**src/rtl/seg_scan_2d_if.sv**
```systemverilog
// Handshake-free bus between the 2-digit scanner and its
// external nibble mux / display pins.
interface seg_scan_2d_if;
  logic       en;
  logic [3:0] mux_z;
  logic       sel;
  logic [6:0] seg;
  logic [1:0] an;
  logic       frame_tick;

  modport master (
    output en, mux_z,
    input  sel, seg, an, frame_tick
  );

  modport slave (
    input  en, mux_z,
    output sel, seg, an, frame_tick
  );
endinterface

```
**src/rtl/seg_scan_2d.sv**
```systemverilog
// Two-digit multiplexed 7-segment scanner with blanking gaps
// between digits so segment data settles before anode enable.
module seg_scan_2d #(
  parameter int unsigned SCAN_DIV = 50000,
  parameter int unsigned GAP_CYC  = 4
) (
  input  logic         clk,
  input  logic         rst,
  seg_scan_2d_if.slave bus
);

  localparam int unsigned MAXL =
    (SCAN_DIV > GAP_CYC) ? SCAN_DIV : GAP_CYC;
  localparam int unsigned CW =
    (MAXL > 2) ? $clog2(MAXL) : 1;
  localparam logic [CW-1:0] SHOW_LAST = CW'(SCAN_DIV - 1);
  localparam logic [CW-1:0] GAP_LAST  = CW'(GAP_CYC - 1);

  typedef enum logic [1:0] {
    GAP0, SHOW0, GAP1, SHOW1
  } state_t;

  state_t        state_q, state_d;
  logic [CW-1:0] cnt_q, cnt_d;
  logic          sel_q, sel_d;
  logic [1:0]    an_q, an_d;
  logic [6:0]    seg_q, seg_d;
  logic          tick_q, tick_d;

  function automatic logic [6:0] hex7(input logic [3:0] n);
    logic [6:0] s;
    unique case (n)
      4'h0: s = 7'h40;
      4'h1: s = 7'h79;
      4'h2: s = 7'h24;
      4'h3: s = 7'h30;
      4'h4: s = 7'h19;
      4'h5: s = 7'h12;
      4'h6: s = 7'h02;
      4'h7: s = 7'h78;
      4'h8: s = 7'h00;
      4'h9: s = 7'h10;
      4'hA: s = 7'h08;
      4'hB: s = 7'h03;
      4'hC: s = 7'h46;
      4'hD: s = 7'h21;
      4'hE: s = 7'h06;
      4'hF: s = 7'h0E;
    endcase
    return s;
  endfunction

  always_comb begin
    state_d = state_q;
    cnt_d   = cnt_q + CW'(1);
    tick_d  = 1'b0;
    if (!bus.en) begin
      state_d = GAP0;
      cnt_d   = '0;
    end else begin
      unique case (state_q)
        GAP0: if (cnt_q == GAP_LAST) begin
          state_d = SHOW0;
          cnt_d   = '0;
        end
        SHOW0: if (cnt_q == SHOW_LAST) begin
          state_d = GAP1;
          cnt_d   = '0;
        end
        GAP1: if (cnt_q == GAP_LAST) begin
          state_d = SHOW1;
          cnt_d   = '0;
        end
        SHOW1: if (cnt_q == SHOW_LAST) begin
          state_d = GAP0;
          cnt_d   = '0;
          tick_d  = 1'b1;
        end
      endcase
    end
  end

  // Outputs are decoded from the next state so they register
  // in step with it; seg blanks whenever the digit is off.
  always_comb begin
    sel_d = 1'b0;
    an_d  = 2'b11;
    unique case (state_d)
      GAP0:  begin sel_d = 1'b0; an_d = 2'b11; end
      SHOW0: begin sel_d = 1'b0; an_d = 2'b10; end
      GAP1:  begin sel_d = 1'b1; an_d = 2'b11; end
      SHOW1: begin sel_d = 1'b1; an_d = 2'b01; end
    endcase
    seg_d = (an_d == 2'b11) ? 7'h7F : hex7(bus.mux_z);
  end

  always_ff @(posedge clk or posedge rst) begin
    if (rst) begin
      state_q <= GAP0;
      cnt_q   <= '0;
      sel_q   <= 1'b0;
      an_q    <= 2'b11;
      seg_q   <= 7'h7F;
      tick_q  <= 1'b0;
    end else begin
      state_q <= state_d;
      cnt_q   <= cnt_d;
      sel_q   <= sel_d;
      an_q    <= an_d;
      seg_q   <= seg_d;
      tick_q  <= tick_d;
    end
  end

  assign bus.sel        = sel_q;
  assign bus.an         = an_q;
  assign bus.seg        = seg_q;
  assign bus.frame_tick = tick_q;

endmodule

```
**src/flat_wrapper.sv**
```systemverilog
// flat-port wrapper written by rule: the top's interface ports become plain ports
module seg_scan_2d_flat 
#(
  parameter int unsigned SCAN_DIV = 50000,
  parameter int unsigned GAP_CYC  = 4
)
  (clk, rst, bus_en, bus_mux_z, bus_sel, bus_seg, bus_an, bus_frame_tick);
  seg_scan_2d_if bus_i ();
  input  logic clk;
  input  logic rst;
  input wire logic [$bits(bus_i.en)-1:0] bus_en;
  input wire logic [$bits(bus_i.mux_z)-1:0] bus_mux_z;
  output wire logic [$bits(bus_i.sel)-1:0] bus_sel;
  output wire logic [$bits(bus_i.seg)-1:0] bus_seg;
  output wire logic [$bits(bus_i.an)-1:0] bus_an;
  output wire logic [$bits(bus_i.frame_tick)-1:0] bus_frame_tick;
  assign bus_i.en = bus_en;
  assign bus_i.mux_z = bus_mux_z;
  assign bus_sel = bus_i.sel;
  assign bus_seg = bus_i.seg;
  assign bus_an = bus_i.an;
  assign bus_frame_tick = bus_i.frame_tick;
  seg_scan_2d #(.SCAN_DIV(SCAN_DIV), .GAP_CYC(GAP_CYC)) u_core (.clk(clk), .rst(rst), .bus(bus_i));
endmodule
```
**config.mk**
```make
export PLATFORM = ihp-sg13g2
export DESIGN_NAME = seg_scan_2d_flat
export DESIGN_NICKNAME = d
export VERILOG_FILES = /design/src/rtl/seg_scan_2d_if.sv /design/src/rtl/seg_scan_2d.sv /design/src/flat_wrapper.sv
export SDC_FILE = /design/constraint.sdc
export NUM_CORES = 1
export LEC_CHECK = 0
export BUFFER_PORTS_ARGS = -buffer_cell sg13g2_buf_4
export CAP_MARGIN = 10
export CORE_ASPECT_RATIO = 0.9
export CORE_MARGIN = 20
export CORE_UTILIZATION = 52
export DETAILED_ROUTE_END_ITERATION = 10
export GPL_ROUTABILITY_DRIVEN = 0
export PLACE_DENSITY_LB_ADDON = 0.12
export SYNTH_ARGS = -nofsm -noshare
export SYNTH_HDL_FRONTEND = slang
export SYNTH_SLANG_ARGS = --single-unit
```
**constraint.sdc**
```tcl
create_clock -name clk -period 1.35 [get_ports clk]
set_clock_uncertainty 0.2 [all_clocks]
set_input_delay 0.0675 -clock clk [delete_from_list [all_inputs] [get_ports clk]]
set_output_delay 0.0675 -clock clk [all_outputs]
set_load 0.05 [all_outputs]
```
==> out/qor.tcl <==
set qor(crit_path_cell_trace) {and4_1 > nand4_1 > o21ai_1 > buf_4 > a221oi_1}
set qor(insertion_delay_ps) 200
set qor(swShare_pct) 15.6
set qor(post-route-period-util_pct) 97.9
set qor(layout.cells.non_filler) 230
set qor(clk_pin_slew_worst_paths_ps) 50
set qor(globalRouteOverflowTotal) 0
set qor(placed_cells_incl_taps) 212
set qor(drt-pass1-iter-count) 4
set qor(power_frac_comb_pct) 8.8
set qor(cts_tree) {built}
set qor(dpl_cell_area_sq_mm) 0.00319
set qor(routed_wirelength_mm) 5.29
set qor(route.detailed.wl_per_inst_microns) 23.0
set qor(total_clock_buffers_created_by_cts) 5
set qor(report.power.total_w) 0.00159
set qor(result_of_the_run) {finished, final reports clean}
set qor(finalCriticalPeriod_ps) 1320
set qor(static-leakage-power_nw) 107
set qor(routed_via_density) 5.98
set qor(global_route.usage.total_pct) 5.79
set qor(netlist_area_sq_mm) 0.00276
set qor(start_util_pct) 56.3
set qor(kind_of_end_point_of_the_critical_path) {flip-flop}
set qor(syn_area_per_cell_sq_um) 16.4
set qor(design.core.area_sq_mm) 0.00490
set qor(syn_to_final_growth_pct) 27.1
set qor(drive_above_1_share_pct) 21.3
set qor(htree_levels) 2
set qor(die_area_sq_mm) 0.0128
set qor(n_fill_cell) 242
set qor(p_clk_share_pct) 18.9
set qor(die_width_microns) 117
set qor(post_synth_inst_count) 169
set qor(slowest_delay_ps) 210
set qor(ys_dominant_reg_cell) {sg13g2_dfrbpq_1}
set qor(power_density_mw_per_mm2) 453
set qor(fin_area_sq_mm) 0.00351
set qor(synth_sequential_area_ratio_pct) 49.6
set qor(clock-sinks) 28
set qor(grt_first_pass_wirelength_mm) 8.42
set qor(tapcell.inserted) 0
set qor(max-vdd-ir-drop_mv) 3.63
set qor(distinct_cells_synth) 28
set qor(timing.critical_path.fanout_max) 8
set qor(total_via_count_after_detailed_routing) 1376
set qor(antenna_violations_before_repair) 0
set qor(achievable-frequency_mhz) 756
set qor(timing.critical_path.arrival_ps) 1190
set qor(rsz0062_at_grt) {yes}
set qor(boundaryPins) 18
set qor(startpoint_type) {flip-flop}
set qor(drc) 0
set qor(synth.ff_latch_count) 28
set qor(nNetsFinal) 239
set qor(cts_buffer_depth) 2
set qor(floorplan.die.height_microns) 109
set qor(report.final.hold_viol_count) 0
set qor(first_global_vias) 1407
set qor(worstHoldPathType) {input pin to flip-flop}
set qor(antenna_diode_count) 0
set qor(grt_max_degree) 9
set qor(power.switching_w) 0.000248
set qor(maxCapViolCount) 0
set qor(root_buffer) {sg13g2_buf_4}
set qor(slew_headroom_pct) 91.0
set qor(count_of_yosys_warnings_during_synthesis) 1
set qor(place_hpwl_mm) 3.89
set qor(holdWs_ps) 11.5
set qor(power_frac_seq_pct) 72.3
set qor(rows) 17
set qor(criticalPathCategory) {flip-flop to flip-flop}
set qor(number_of_max_fanout_violations_in_the_final_report) 0
set qor(final_util_pct) 71.6
set qor(drt_first_iter_violations) 42
set qor(worst_ep_required_time_ps) 1220
set qor(intPower_w) 0.00134
set qor(port-buffer-count) 17
set qor(final_max_slew_viol_count) 0
set qor(syn_nets) 176
set qor(worst_slew_pin_slew_ps) 226
set qor(drtAntennaViolNets) 0
set qor(setup_viol) 0
set qor(timing.critical_path.slowest_stage_cell) {sg13g2_dfrbpq_1}
-- logic make-up after synthesis --
logic type,Yosys count,share of synthesized area [%]
AOI/OAI and AO/OA,27,10.4
xor gates and xnor gates,14,7.35
buffers and inverters,26,6.11
DFF,28,49.6
muxes,2,1.31
and+or+nand+nor,72,25.2
-- through the flow --
step,TNS [ps],worst slack [ps]
after floorplan,0,61.6
after global placement,0,0.883
after detailed placement,0,0.135
after CTS,0,3.92
after global routing,-292,-42.1
final,0,28.1
-- power groups by stage --
stage                     sequential, W  clock (W)  combinational (W)
after floorplan                 0.00116          0          0.0000768
after global placement          0.00116          0           0.000120
after detailed placement        0.00116          0           0.000124
after CTS                       0.00115   0.000307           0.000135
after global routing            0.00115   0.000332           0.000153
final                           0.00115   0.000300           0.000141
-- cell usage in the layout (no fill, tap or decap), drive strengths merged, types with 7 or more instances in the layout --
master	netlist	routed
buf	9	64
nor2	16	16
nand4	7	7
nor4	7	7
a21oi	9	9
inv	17	17
dfrbpq	28	28
nand2	9	9
nor3	7	7
xnor2	9	9
o21ai	9	9
-- Yosys cell counts (2+ instances only) --
cell | count | area share (%)
sg13g2_a221oi_1 | 6 | 3.2
sg13g2_nand2_1 | 8 | 2.1
sg13g2_xnor2_1 | 9 | 4.7
sg13g2_mux2_1 | 2 | 1.3
sg13g2_nor2_1 | 16 | 4.2
sg13g2_dfrbpq_1 | 28 | 50
sg13g2_buf_2 | 2 | 0.66
sg13g2_nor4_1 | 5 | 2.0
sg13g2_nand4_1 | 7 | 2.8
sg13g2_a21oi_1 | 9 | 3.0
sg13g2_and2_1 | 6 | 2.0
sg13g2_or4_1 | 3 | 1.6
sg13g2_and4_1 | 2 | 1.1
sg13g2_xor2_1 | 5 | 2.6
sg13g2_o21ai_1 | 9 | 3.0
sg13g2_buf_1 | 6 | 1.6
sg13g2_or3_1 | 2 | 0.92
sg13g2_inv_1 | 17 | 3.3
sg13g2_nor2b_1 | 2 | 0.66
sg13g2_nand3_1 | 6 | 2.0
sg13g2_a21o_1 | 2 | 0.92
sg13g2_nor3_1 | 7 | 2.3
sg13g2_nand2b_1 | 4 | 1.3
sg13g2_nor4_2 | 2 | 1.6
-- routing by layer --
layer	up-vias	track usage (%)	wire length [microns]	part of all wire [%]
Metal5	-	0	0	0
Metal4	0	0	49	0.93
Metal3	12	10.2	2490	47
Metal2	633	13.3	2750	52
Metal1	731	-	-	-
-- worst max-delay path: cells and delay by family (launching register included) --
family / cells / cell delay [ps]
flip-flops: 1 / 210
AND/OR/NAND/NOR: 2 / 370
buffers and inverters: 1 / 160
AO/OA/AOI/OAI: 2 / 250
-- layout make-up --
type                       instances  area (sq um)  area share, %
timing repair buffer              65           708           20.2
inverter                          17          92.5           2.64
multi-input combinational        115          1250           35.7
clock buffer                       5          72.6           2.07
sequential                        28          1380           39.4
-- worst paths after layout --
kind	startpoint	end	slack [ps]	depth (start not counted)
setup reg to reg	u_core.cnt_q[0]$_DFF_PP0_	u_core.bus.seg[4]$_DFF_PP1_	30	5
setup / recovery	u_core.cnt_q[0]$_DFF_PP0_	u_core.bus.seg[4]$_DFF_PP1_	30	5
max in group asynchronous	rst	u_core.cnt_q[8]$_DFF_PP0_	640	3
min in group asynchronous	rst	u_core.cnt_q[9]$_DFF_PP0_	20	2
hold / removal	bus_mux_z[1]	u_core.bus.seg[4]$_DFF_PP1_	10	4
hold reg to reg	u_core.bus.sel$_DFF_PP0_	u_core.bus.an[0]$_DFF_PP1_	130	1
-- sequential cells by signal, summed over array words and instances (netlist names) --
signal                 cells
u_core.bus.an              2
u_core.bus.frame_tick      1
u_core.bus.seg             7
u_core.bus.sel             1
u_core.cnt_q              16
u_core.state_q             1
-- what timing repair did --
action | 4_1_cts | 5_1_grt
hold buffers | 6 | 0
setup endpoints to repair | 4 | 18
hold endpoints to repair | 12 | 0
pin swaps | 1 | 16
gates resized for setup | 0 | 24
setup buffers | 1 | 6
Note: power is estimated with default switching activity, not from simulation.
